`config.mk`:
```
export PLATFORM = asap7
export DESIGN_NAME = bu2_ifft
export DESIGN_NICKNAME = d
export VERILOG_FILES = /design/src/rtl/bu2_ifft.sv
export SDC_FILE = /design/constraint.sdc
export NUM_CORES = 1
export LEC_CHECK = 0
export BUFFER_PORTS_ARGS = -buffer_cell BUFx2_ASAP7_75t_R
export CAP_MARGIN = 20
export CORE_MARGIN = 2.5
export CORE_UTILIZATION = 50
export CORNER = TC
export CTS_BUF_LIST = BUFx8_ASAP7_75t_R
export CTS_CLUSTER_DIAMETER = 8
export DETAILED_ROUTE_END_ITERATION = 16
export PLACE_DENSITY_LB_ADDON = 0.08
export SETUP_SLACK_MARGIN = 10.0
export SYNTH_ARGS = -nofsm -noshare
export SYNTH_HDL_FRONTEND = slang
export SYNTH_SLANG_ARGS = --single-unit
```
`constraint.sdc`:
```
# times in ps, capacitances in fF
create_clock -name clk -period 2420 [get_ports clk]
set_input_delay 0 -clock clk [delete_from_list [all_inputs] [get_ports clk]]
set_output_delay 0 -clock clk [all_outputs]
set_load 0.5 [all_outputs]
```
`src/rtl/bu2_ifft.sv`:
```
// Radix-2 DIT inverse NTT butterfly: (a + b*w) mod q, (a - b*w) mod q.
// Define BU_IFFT_HALF_EN to append a stage that scales both results by 2^-1 mod q.
`ifndef D_width
`define D_width 16
`endif

module bu2_ifft #(
    parameter int              DW   = `D_width,
    parameter int              MU_W = DW + 2,
    parameter logic [MU_W-1:0] MU   = '0
) (
    input  logic          clk,
    input  logic          rst,
    input  logic          in_valid,
    input  logic          flush,
    input  logic [DW-1:0] in1,
    input  logic [DW-1:0] in2,
    input  logic [DW-1:0] twiddle,
    input  logic [DW-1:0] modulus,
    output logic          out_valid,
    output logic [DW-1:0] ifft_a,
    output logic [DW-1:0] ifft_b,
    output logic [DW-1:0] twiddle_out,
    output logic [DW-1:0] modulus_out,
    output logic          busy
);
    localparam int PW = 2 * DW;
    localparam int AW = DW + 1;
    localparam int XW = AW + MU_W;
    localparam int RW = DW + 2;

    logic          v0_q, v0_d;
    logic [DW-1:0] a0_q, a0_d, b0_q, b0_d, w0_q, w0_d, m0_q, m0_d;

    logic          v1_q, v1_d;
    logic [PW-1:0] p1_q, p1_d;
    logic [DW-1:0] a1_q, a1_d, w1_q, w1_d, m1_q, m1_d;

    logic          v2_q, v2_d;
    logic [DW-1:0] t2_q, t2_d, a2_q, a2_d, w2_q, w2_d, m2_q, m2_d;

    logic          v3_q, v3_d;
    logic [DW-1:0] ra3_q, ra3_d, rb3_q, rb3_d, w3_q, w3_d, m3_q, m3_d;

    logic [AW-1:0]   bar_a;
    logic [MU_W-1:0] bar_qe;
    logic [RW-1:0]   bar_r;
    logic [RW-1:0]   bar_r1;
    logic [AW-1:0]   sum3;

    always_comb begin
        v0_d = in_valid & ~flush;
        a0_d = in1;
        b0_d = in2;
        w0_d = twiddle;
        m0_d = modulus;

        v1_d = v0_q & ~flush;
        p1_d = PW'(b0_q) * PW'(w0_q);
        a1_d = a0_q;
        w1_d = w0_q;
        m1_d = m0_q;

        // Barrett estimate is at most two q short, so only low RW bits matter.
        bar_a  = p1_q[PW-1:DW-1];
        bar_qe = MU_W'((XW'(bar_a) * XW'(MU)) >> (DW + 1));
        bar_r  = p1_q[RW-1:0] - RW'(RW'(bar_qe) * RW'(m1_q));
        bar_r1 = (bar_r >= RW'(m1_q)) ? bar_r - RW'(m1_q) : bar_r;
        v2_d   = v1_q & ~flush;
        t2_d   = DW'((bar_r1 >= RW'(m1_q)) ? bar_r1 - RW'(m1_q) : bar_r1);
        a2_d   = a1_q;
        w2_d   = w1_q;
        m2_d   = m1_q;

        sum3  = AW'(a2_q) + AW'(t2_q);
        v3_d  = v2_q & ~flush;
        ra3_d = DW'((sum3 >= AW'(m2_q)) ? sum3 - AW'(m2_q) : sum3);
        rb3_d = (a2_q >= t2_q) ? a2_q - t2_q : a2_q - t2_q + m2_q;
        w3_d  = w2_q;
        m3_d  = m2_q;
    end

    always_ff @(posedge clk or posedge rst) begin
        if (rst) begin
            v0_q  <= 1'b0;
            a0_q  <= '0;
            b0_q  <= '0;
            w0_q  <= '0;
            m0_q  <= '0;
            v1_q  <= 1'b0;
            p1_q  <= '0;
            a1_q  <= '0;
            w1_q  <= '0;
            m1_q  <= '0;
            v2_q  <= 1'b0;
            t2_q  <= '0;
            a2_q  <= '0;
            w2_q  <= '0;
            m2_q  <= '0;
            v3_q  <= 1'b0;
            ra3_q <= '0;
            rb3_q <= '0;
            w3_q  <= '0;
            m3_q  <= '0;
        end else begin
            v0_q  <= v0_d;
            a0_q  <= a0_d;
            b0_q  <= b0_d;
            w0_q  <= w0_d;
            m0_q  <= m0_d;
            v1_q  <= v1_d;
            p1_q  <= p1_d;
            a1_q  <= a1_d;
            w1_q  <= w1_d;
            m1_q  <= m1_d;
            v2_q  <= v2_d;
            t2_q  <= t2_d;
            a2_q  <= a2_d;
            w2_q  <= w2_d;
            m2_q  <= m2_d;
            v3_q  <= v3_d;
            ra3_q <= ra3_d;
            rb3_q <= rb3_d;
            w3_q  <= w3_d;
            m3_q  <= m3_d;
        end
    end

`ifdef BU_IFFT_HALF_EN
    logic          v4_q, v4_d;
    logic [DW-1:0] ra4_q, ra4_d, rb4_q, rb4_d, w4_q, w4_d, m4_q, m4_d;
    logic [AW-1:0] hs_a, hs_b;

    // x * 2^-1 mod q: odd x becomes even by adding the odd modulus first.
    always_comb begin
        hs_a  = AW'(ra3_q) + (ra3_q[0] ? AW'(m3_q) : '0);
        hs_b  = AW'(rb3_q) + (rb3_q[0] ? AW'(m3_q) : '0);
        v4_d  = v3_q & ~flush;
        ra4_d = DW'(hs_a >> 1);
        rb4_d = DW'(hs_b >> 1);
        w4_d  = w3_q;
        m4_d  = m3_q;
    end

    always_ff @(posedge clk or posedge rst) begin
        if (rst) begin
            v4_q  <= 1'b0;
            ra4_q <= '0;
            rb4_q <= '0;
            w4_q  <= '0;
            m4_q  <= '0;
        end else begin
            v4_q  <= v4_d;
            ra4_q <= ra4_d;
            rb4_q <= rb4_d;
            w4_q  <= w4_d;
            m4_q  <= m4_d;
        end
    end

    assign out_valid   = v4_q;
    assign ifft_a      = ra4_q;
    assign ifft_b      = rb4_q;
    assign twiddle_out = w4_q;
    assign modulus_out = m4_q;
    assign busy        = v0_q | v1_q | v2_q | v3_q | v4_q;
`else
    assign out_valid   = v3_q;
    assign ifft_a      = ra3_q;
    assign ifft_b      = rb3_q;
    assign twiddle_out = w3_q;
    assign modulus_out = m3_q;
    assign busy        = v0_q | v1_q | v2_q | v3_q;
`endif

endmodule

```
==> impl_metrics.py, run 1 <==
metrics = {
    "job": {
        "drv_cap": 0,
    },
    "placed_design": {
        "portBuffers": 133,
        "routabilityCongestion": 0.5809,
        "dp_hpwl_mm": 4.400,
        "place.detailed.instances": 2533,
        "place_area_um2": 305.7,
    },
    "sta": {
        "min_period_over_period_pct": 40.66,
        "fmax_mhz": 1016,
        "holdWs_ps": 8.489,
        "hold_viol_final": 0,
        "maxSlewViolCount": 0,
        "setup_viol": 0,
        "rsz0062_at_grt": "no",
        "fin_setup_tns_ps": 0,
        "finalCriticalPeriod_ps": 984.1,
        "worst_pin_slew_ps": 240.4,
        "max-slew-margin-rel_pct": 24.88,
        "skew_ps": 6.502,
    },
    "power": {
        "p_clk_share_pct": 10.9,
        "ir_drop_mv": 1.387,
        "power_density_nw_per_um2": 3091,
        "seq_power_share_pct": 16.8,
        "p_sw_mw": 0.4268,
        "p_leak_nw": 219.0,
        "pwr-share-comb_pct": 72.3,
        "swShare_pct": 40.08,
        "intPower_mw": 0.6379,
    },
    "logic_synthesis": {
        "avgSynthCellArea_um2": 0.1393,
        "netlist_area_um2": 286.7,
        "ys_async_sr_fraction_pct": 100.0,
        "ys_types": 47,
        "yosysTopAreaCell": "DFFASRHQNx1",
        "synthTopCellsByArea": "DFFASRHQNx1 (35%), XNOR2x2 (9.8%), FAx1 (8.5%)",
        "synth_top_area_share_pct": 34.64,
        "synthCells": 2059,
        "yosysSeqAreaShare_pct": 34.64,
        "synth_flop_cell": "DFFASRHQNx1",
        "synth_warnings": 1,
        "ys_ff_latch": 262,
    },
    "cells_and_area": {
        "layout-drive-gt1-share_pct": 42.04,
        "final_cell_mix": "BUFx2 (531), INVx1 (411), DFFASRHQNx1 (262), TIEHIx1 (262), NOR2x1 (186)",
        "antennaDiodeCount": 0,
        "fin_cells": 2995,
        "layout_commonest_cell": "BUFx2",
        "fin_nets": 2985,
        "area_growth_pct": 20.17,
        "fin_area_um2": 344.6,
    },
    "clock_network": {
        "postCtsHoldBufs": 399,
        "cts_setup_buffers": 0,
        "cts_max_level": 2,
        "ctsLongestPathBuffers": 3,
        "cts_made_buffers": 37,
        "clock_sinks": 262,
        "clk_pin_slew_ps": 15,
        "clockRootBuffer": "BUFx8",
        "tritoncts": "done",
        "clock_latency_ps": 86,
    },
    "worst_setup_path": {
        "cp.required_ps": 2485,
        "cp-start-kind": "register",
        "crit_fanout": 23,
        "arrival_ps": 1049,
        "crit_path_end_kind": "register",
        "critPathKind": "register to register",
    },
    "die": {
        "ios": 134,
        "design.core.area_um2": 560.7,
        "start_util_pct": 51.14,
        "die_w_um": 28.95,
        "dieArea_um2": 837.9,
        "die_y_um": 28.95,
        "row_count": 87,
    },
    "detailed_routing": {
        "viasPerCell": 6.564,
        "drc_errors": 0,
        "wl_per_cell_um": 1.991,
        "drtAntennaViolNets": 0,
        "dr.pass1.iters": 4,
        "vias": 19660,
        "wirelength_mm": 5.962,
        "drt_iter0_markers": 471,
    },
    "global_route": {
        "grt_max_degree": 136,
        "grtUsageTotal_pct": 8.626,
        "first_global_vias": 18700,
        "grt_pass1_wl_mm": 9.515,
        "grt_overflow": 0,
    },
    "min_path": {
        "hp-class": "input port to register",
    },
    "status": {
        "outcome": "completed",
    },
}
==> per-layer routing <==
layer	share of wire, %	wire [µm]	up-vias	GRT usage, %
M1	-	-	7443	-
M2	39	2302	11160	20.05
M3	51	3018	904	18.17
M4	8.1	485	153	2.005
M5	2.6	156	0	1.537
M6	0	0	0	0
M7	0	0	-	0
==> logic make-up (layout without fill, tap and decap cells) <==
family / Yosys count / after routing / synth area share (%)
AOI/OAI and AO/OA: 287 / 287 / 12.67
buffers and inverters: 508 / 1009 / 8.964
adders and majority gates: 198 / 198 / 12.11
and+or+nand+nor: 554 / 554 / 17.64
xor gates and xnor gates: 249 / 249 / 13.97
DFF: 262 / 262 / 34.64
other: 1 / 262 / 0.01525
==> Yosys cell counts (14+ instances only) <==
library cell / n
AND3x1: 38
AO221x1: 14
OAI21x1: 23
AND2x2: 87
FAx1: 120
XNOR2x2: 175
OR4x1: 30
AO22x1: 19
BUFx2: 76
AOI21x1: 18
BUFx3: 17
DFFASRHQNx1: 262
OR3x1: 40
MAJx2: 78
AND4x1: 22
AOI211x1: 14
NAND2x1: 66
OR2x2: 59
AO21x1: 51
XOR2x2: 66
INVx1: 407
OA211x2: 38
NOR2x1: 186
OA21x2: 47
==> power groups by stage <==
stage               Sequential [mW]  Combinational (mW)  Clock (mW)
floorplan                     0.165               0.711           0
global placement              0.181               0.757           0
detailed placement            0.181               0.763           0
CTS                           0.179               0.774       0.118
global route                  0.181               0.807       0.122
finish                        0.179               0.770       0.116
==> worst max-delay path: stages, from the launching register on <==
cell and delay, ps:
DFFASRHQNx1 149, NOR2x1 51, FAx1 45, INVx1 21
FAx1 63, OR3x1 37, INVx1 17, FAx1 69
XOR2x2 49, FAx1 91, MAJx2 52, MAJx2 31
MAJx2 30, MAJx2 31, MAJx2 30, MAJx2 31
MAJx2 30, MAJx2 31, MAJx2 30, MAJx2 29
XNOR2x2 29
==> final timing paths <==
check	from	endpoint	slack [ps]	cells past startpoint
min in group asynchronous	rst	out_valid	14	7
min	modulus[15]	m0_q[15]	8	6
max in group asynchronous	rst	m1_q[0]	2312	7
max	b0_q[1]	p1_q[17]	1436	20
max reg2reg	b0_q[1]	p1_q[17]	1436	20
min reg2reg	a0_q[4]	a1_q[4]	42	1
==> cell type report <==
class / instances / area (µm²)
fill: 2874 / 216.1
multi-input combinational: 1288 / 161.7
sequential: 262 / 99.32
timing repair buffer: 536 / 39.35
inverter: 410 / 18.02
tie: 262 / 11.46
clock buffer: 44 / 7.698
tap: 174 / 5.074
clock inverter: 19 / 1.968
==> registers in the layout (all words and copies together), names as in the netlist, 16 cells and up <==
name / cells
a2_q: 16
a1_q: 16
modulus_out: 16
t2_q: 16
twiddle_out: 16
m1_q: 16
m2_q: 16
a0_q: 16
b0_q: 16
w1_q: 16
m0_q: 16
ifft_b: 16
ifft_a: 16
p1_q: 18
w0_q: 16
w2_q: 16
==> stage by stage <==
step	power, mW	worst slack, ps	util (%)
after detailed placement	0.9443	1450	54.53
after CTS	1.070	1442	61.46
after floorplan	0.8758	1511	-
after global placement	0.9378	1457	54.53
final	1.065	1436	61.46
after global routing	1.110	1407	61.46
Power figures use the tool's default switching activity.
==> run 2, diff against run 1 <==
Clock period 2420 ps to 812 ps, I/O delays scaled along.
==> run 2 against run 1 <==
Against the previous run:
- the run now ends with negative setup slack unresolved
- worst hold slack improved by 0.50 ps
- worst setup slack got worse by 1400 ps
- total power increased to 3.1 times the previous value
- die area unchanged
- global-route usage increased by 0.18 points
- critical path depth increased by 2
- sequential power increased to 2.9 times the previous value
- non-clock buffer count increased by 90
- via count increased by 1.7%
==> impl_metrics.py, run 2 (synthesized netlist as in run 1, its figures left out) <==
metrics = {
    "job": {
        "drv_cap": 0,
    },
    "worst_setup_path": {
        "cp-start-kind": "register",
        "cp.required_ps": 878,
        "reg2reg_depth": 22,
        "crit_fanout": 5,
        "critPathKind": "register to register",
        "arrival_ps": 885,
        "crit_path_end_kind": "register",
    },
    "global_route": {
        "grt_max_degree": 119,
        "grtUsageTotal_pct": 8.811,
        "first_global_vias": 19090,
        "grt_overflow": 0,
        "grt_pass1_wl_mm": 9.711,
    },
    "cells_and_area": {
        "top_register": "p1_q",
        "final_core_util_pct": 62.94,
        "layout_commonest_cell": "BUFx2",
        "fin_nets": 3073,
        "layout-drive-gt1-share_pct": 43.94,
        "area_growth_pct": 23.06,
        "largest_reg_flops": 18,
        "final_cell_mix": "BUFx2 (532), INVx1 (411), DFFASRHQNx1 (262), TIEHIx1 (262), NOR2x1 (183)",
        "nFillCells": 2896,
        "fin_cells": 3085,
        "antennaDiodeCount": 0,
    },
    "detailed_routing": {
        "wl_m2_mm": 2.227,
        "drt_iter0_markers": 391,
        "viasPerCell": 6.482,
        "dr_wl_m3_mm": 3.159,
        "drc_errors": 0,
        "wl_m4_um": 520,
        "vias": 20000,
        "drtAntennaViolNets": 0,
        "wl_per_cell_um": 1.974,
        "wirelength_mm": 6.089,
        "dr.pass1.iters": 4,
    },
    "sta": {
        "hold_viol_final": 0,
        "layout_setup_ws_ps": -7.358,
        "finalCriticalPeriod_ps": 819.4,
        "min_period_over_period_pct": 100.9,
        "rsz0062_at_grt": "yes",
        "skew_ps": 6.801,
        "fmax_mhz": 1220,
        "setup_viol": 1,
        "maxSlewViolCount": 0,
        "holdWs_ps": 8.986,
        "worst_pin_slew_ps": 311.1,
        "max-slew-margin-rel_pct": 2.777,
        "fin_setup_tns_ps": -7.358,
    },
    "clock_network": {
        "clk_pin_slew_ps": 16,
        "cts_max_level": 2,
        "ctsLongestPathBuffers": 3,
        "cts_made_buffers": 35,
        "clock_latency_ps": 86,
        "clockRootBuffer": "BUFx8",
        "clock_sinks": 262,
        "tritoncts": "done",
    },
    "die": {
        "dieArea_um2": 837.9,
        "ios": 134,
        "row_count": 87,
        "die_y_um": 28.95,
        "design.core.area_um2": 560.7,
        "die_w_um": 28.95,
        "start_util_pct": 51.14,
    },
    "power": {
        "ir_drop_mv": 5.517,
        "p_leak_nw": 230.3,
        "power_density_nw_per_um2": 9222,
    },
    "status": {
        "outcome": "finished, violations left",
        "violations": "negative setup slack",
    },
    "placed_design": {
        "place.detailed.instances": 2593,
        "portBuffers": 133,
        "routabilityCongestion": 0.5750,
        "dp_hpwl_mm": 4.554,
    },
    "min_path": {
        "hp-class": "input port to async pin",
    },
}
-- run 2: power breakdown --
group | internal [mW] | switching, mW
Combinational | 1.33 | 1.07
Sequential | 0.446 | 0.0679
Clock | 0.191 | 0.148
-- run 2: stage by stage --
stage	instance area [µm²]	total power, mW	worst slack, ps
after detailed placement	311.4	2.851	-23.65
after global placement	311.4	2.833	-13.23
after CTS	352.2	3.249	-8.741
after global routing	352.9	3.392	-34.63
final	352.9	3.254	-7.358
after floorplan	299.3	2.612	-38.64
-- run 2: layer usage --
layer  part of all wire (%)  GRT usage (%)
M2                       37          19.74
M3                       52          19.04
M4                      8.5          2.069
M5                      3.0          1.723
M6                        0              0
M7                        0              0
-- run 2: repair_timing --
action                                  in CTS  in global routing
setup buffers                               23                  6
pin swaps                                   15                 14
endpoints found under the hold margin      134                  0
gates cloned                                 0                  0
endpoints found under the setup margin       2                  7
hold buffers                               400                  0
-- run 2: cell type report --
class                   count  area [µm²]  area share (%)
well taps                 174       5.074           1.438
clock inverters            19       1.589          0.4504
inverters                 410       18.05           5.115
flip-flops and latches    262       99.32           28.15
multi-input cells        1288       161.9           45.87
clock buffers              44       7.698           2.182
tie cells                 262       11.46           3.248
repair buffers            626       47.82           13.55
-- run 2: final timing paths --
path                       startpoint       end  slack, ps
hold / removal                    rst  a2_q[12]          9
min in group clk                flush      v1_q         12
max in group asynchronous         rst   m1_q[6]        691
hold reg to reg               w1_q[4]   w2_q[4]         41
setup reg to reg              w0_q[1]  p1_q[17]         -7
setup / recovery              w0_q[1]  p1_q[17]         -7
-- run 2: critical path: stages (launching register included) --
cell and delay (ps):
DFFASRHQNx1 78, OR2x2 35, FAx1 62, FAx1 72
BUFx3 30, XNOR2x2 28, OR3x1 30, INVx2 11
OR2x2 22, XOR2x2 28, FAx1 50, BUFx3 26
MAJx2 27, MAJx2 29, MAJx2 29, MAJx2 30
MAJx2 30, MAJx2 30, MAJx2 30, MAJx2 32
MAJx2 30, MAJx2 28, XNOR2x2 29
==> run 3, diff against run 2 <==
--- a/config.mk
+++ b/config.mk
@@ -10,3 +10,3 @@
 export CORE_MARGIN = 2.5
-export CORE_UTILIZATION = 50
+export CORE_UTILIZATION = 57
 export CORNER = TC
@@ -15,2 +15,3 @@
 export DETAILED_ROUTE_END_ITERATION = 16
+export HOLD_SLACK_MARGIN = 12.0
 export PLACE_DENSITY_LB_ADDON = 0.08
==> constraint.sdc (replaced) <==
# times in ps, capacitances in fF
create_clock -name clk -period 812 [get_ports clk]
set_input_delay 40.6 -clock clk [delete_from_list [all_inputs] [get_ports clk]]
set_output_delay 40.6 -clock clk [all_outputs]
set_load 0.5 [all_outputs]
==> run 3 against run 2 <==
Against the previous run:
- the run still ends with negative setup slack unresolved
- combinational power is essentially flat
- utilization grew 6.2 points
- non-clock buffer count shrank 132
- first-iteration DRC count grew 28%
- flip-flop and latch count is the same
- die area shrank 10%
- highest routed layer unchanged
==> impl_metrics.py, run 3 (synthesized netlist as in run 1, its figures left out) <==
metrics = {
    "die": {
        "die_w_um": 27.43,
        "row_count": 82,
        "dieArea_um2": 752.4,
        "start_util_pct": 57.93,
        "die_y_um": 27.43,
        "ios": 134,
        "design.core.area_um2": 495.0,
    },
    "detailed_routing": {
        "drt_iter0_markers": 501,
        "wl_per_cell_um": 1.961,
        "dr_wl_m3_mm": 2.957,
        "viasPerCell": 6.593,
        "wl_m2_mm": 2.112,
        "drc_errors": 0,
        "wirelength_mm": 5.761,
        "vias": 19370,
        "dr.pass1.iters": 4,
        "wl_m4_um": 525,
        "drtAntennaViolNets": 0,
    },
    "clock_network": {
        "cts_made_buffers": 34,
        "tritoncts": "done",
        "ctsLongestPathBuffers": 3,
        "cts_max_level": 2,
        "clock_sinks": 262,
        "clk_pin_slew_ps": 15,
        "clockRootBuffer": "BUFx8",
        "clock_latency_ps": 85,
    },
    "global_route": {
        "grt_pass1_wl_mm": 9.194,
        "first_global_vias": 18220,
        "grtUsageTotal_pct": 9.183,
        "grt_overflow": 0,
        "grt_max_degree": 140,
    },
    "worst_setup_path": {
        "crit_slowest_cell": "DFFASRHQNx1",
        "ff2ff_setup_slack_ps": -10,
        "crit_fanout": 14,
        "critPathKind": "register to register",
        "path_common_cell": "MAJx2",
        "cp_slowest_stage_delay_ps": 73,
        "arrival_ps": 888,
        "crit_path_end_kind": "register",
        "cp-start-kind": "register",
        "crit_chain": "BUFx3 > OR4x1 > INVx1 > FAx1 > OR3x1 > INVx2 > FAx1 > XOR2x2 > FAx1 > BUFx3 > MAJx2 > MAJx2 > MAJx2 > MAJx2 > MAJx2 > MAJx2 > MAJx2 > MAJx2 > MAJx2 > MAJx2 > XNOR2x2",
        "cp.required_ps": 879,
        "timing.critical_path.buf_inv": 4,
        "cpLargestDelayFamily": "adder cells",
    },
    "cells_and_area": {
        "layout_commonest_cell": "INVx1",
        "area_growth_pct": 19.33,
        "largest_reg_flops": 18,
        "fin_area_um2": 342.2,
        "final_cell_mix": "INVx1 (411), BUFx2 (398), DFFASRHQNx1 (262), TIEHIx1 (262), NOR2x1 (183)",
        "top_register": "p1_q",
        "antennaDiodeCount": 0,
        "fin_nets": 2940,
        "nFillCells": 2531,
        "layout-drive-gt1-share_pct": 41.20,
    },
    "power": {
        "p_leak_nw": 220.6,
        "power_mw": 3.203,
        "ir_drop_mv": 6.691,
        "power_density_nw_per_um2": 9361,
    },
    "sta": {
        "min_period_over_period_pct": 101.2,
        "max-slew-margin-rel_pct": 39.36,
        "fmax_mhz": 1217,
        "fin_setup_tns_ps": -9.517,
        "hold_viol_final": 0,
        "finalCriticalPeriod_ps": 821.5,
        "skew_ps": 6.514,
        "rsz0062_at_grt": "yes",
        "worst_pin_slew_ps": 194.0,
        "maxSlewViolCount": 0,
        "layout_setup_ws_ps": -9.517,
        "setup_viol": 1,
    },
    "status": {
        "outcome": "finished, violations left",
        "violations": "negative setup slack",
    },
    "min_path": {
        "hp-class": "input port to async pin",
    },
    "placed_design": {
        "pre_cts_ws_ps": -17.42,
        "place_area_um2": 311.2,
        "dp_hpwl_mm": 4.466,
        "portBuffers": 133,
        "routabilityCongestion": 0.5920,
    },
    "job": {
        "drv_cap": 0,
    },
}
[run 3: cell count changes in the layout (fill, tap and decap cells not counted), sizes merged]
cell / change
BUF: -137
[run 3: layout make-up]
class | instances | area (µm²) | share of cell area, %
sequential | 262 | 99.32 | 29.03
tap | 164 | 4.782 | 1.398
tie | 262 | 11.46 | 3.349
clock buffer | 39 | 6.823 | 1.994
inverter | 410 | 18.05 | 5.275
multi-input combinational | 1288 | 162.0 | 47.33
timing repair buffer | 494 | 38.32 | 11.20
clock inverter | 19 | 1.458 | 0.4261
[run 3: path summary, 6_finish.rpt]
check,startpoint,depth (start not counted),end
max in group asynchronous,rst,6,m0_q[8]
worst min register to register,a1_q[5],1,a2_q[5]
min in group clk,flush,5,v2_q
worst min-delay path,rst,4,v1_q
worst max register to register,w0_q[4],21,p1_q[17]
worst max-delay path,w0_q[4],21,p1_q[17]
[run 3: per-layer routing]
metal | GRT usage, % | part of all wire (%) | vias to the layer above
M5 | 1.808 | 2.9 | 0
M3 | 19.46 | 51 | 996
M2 | 20.88 | 37 | 10880
M7 | 0 | 0 | -
M4 | 2.392 | 9.1 | 141
M6 | 0 | 0 | 0
M1 | - | - | 7350
[run 3: power by group]
group,internal [mW],switching (mW)
registers,0.446,0.0683
logic,1.32,1.06
clock network,0.170,0.140
[run 3: what timing repair did]
item,4_1_cts,5_1_grt
pin swaps,13,10
setup buffers,21,9
setup endpoints to repair,2,4
resized for setup,2,3
hold buffers,265,0
hold endpoints to repair,138,0
[run 3: per-stage QoR]
stage	cells	hold slack [ps]	utilization, %
2_1_floorplan	2320	30.22	-
3_3_place_gp	2584	46.04	62.88
3_5_place_dp	2584	46.14	62.88
4_1_cts	2928	18.61	68.86
5_1_grt	2938	18.11	69.13
6_report	2938	15.26	69.13
[run 3: worst register-to-register path, delay by kind of cell, from the launching register on]
family	cells	stage delay, ps
simple gates	2	88
xor+xnor	2	71
flops	1	73
fa+ha+maj	13	473
buf+inv	4	98
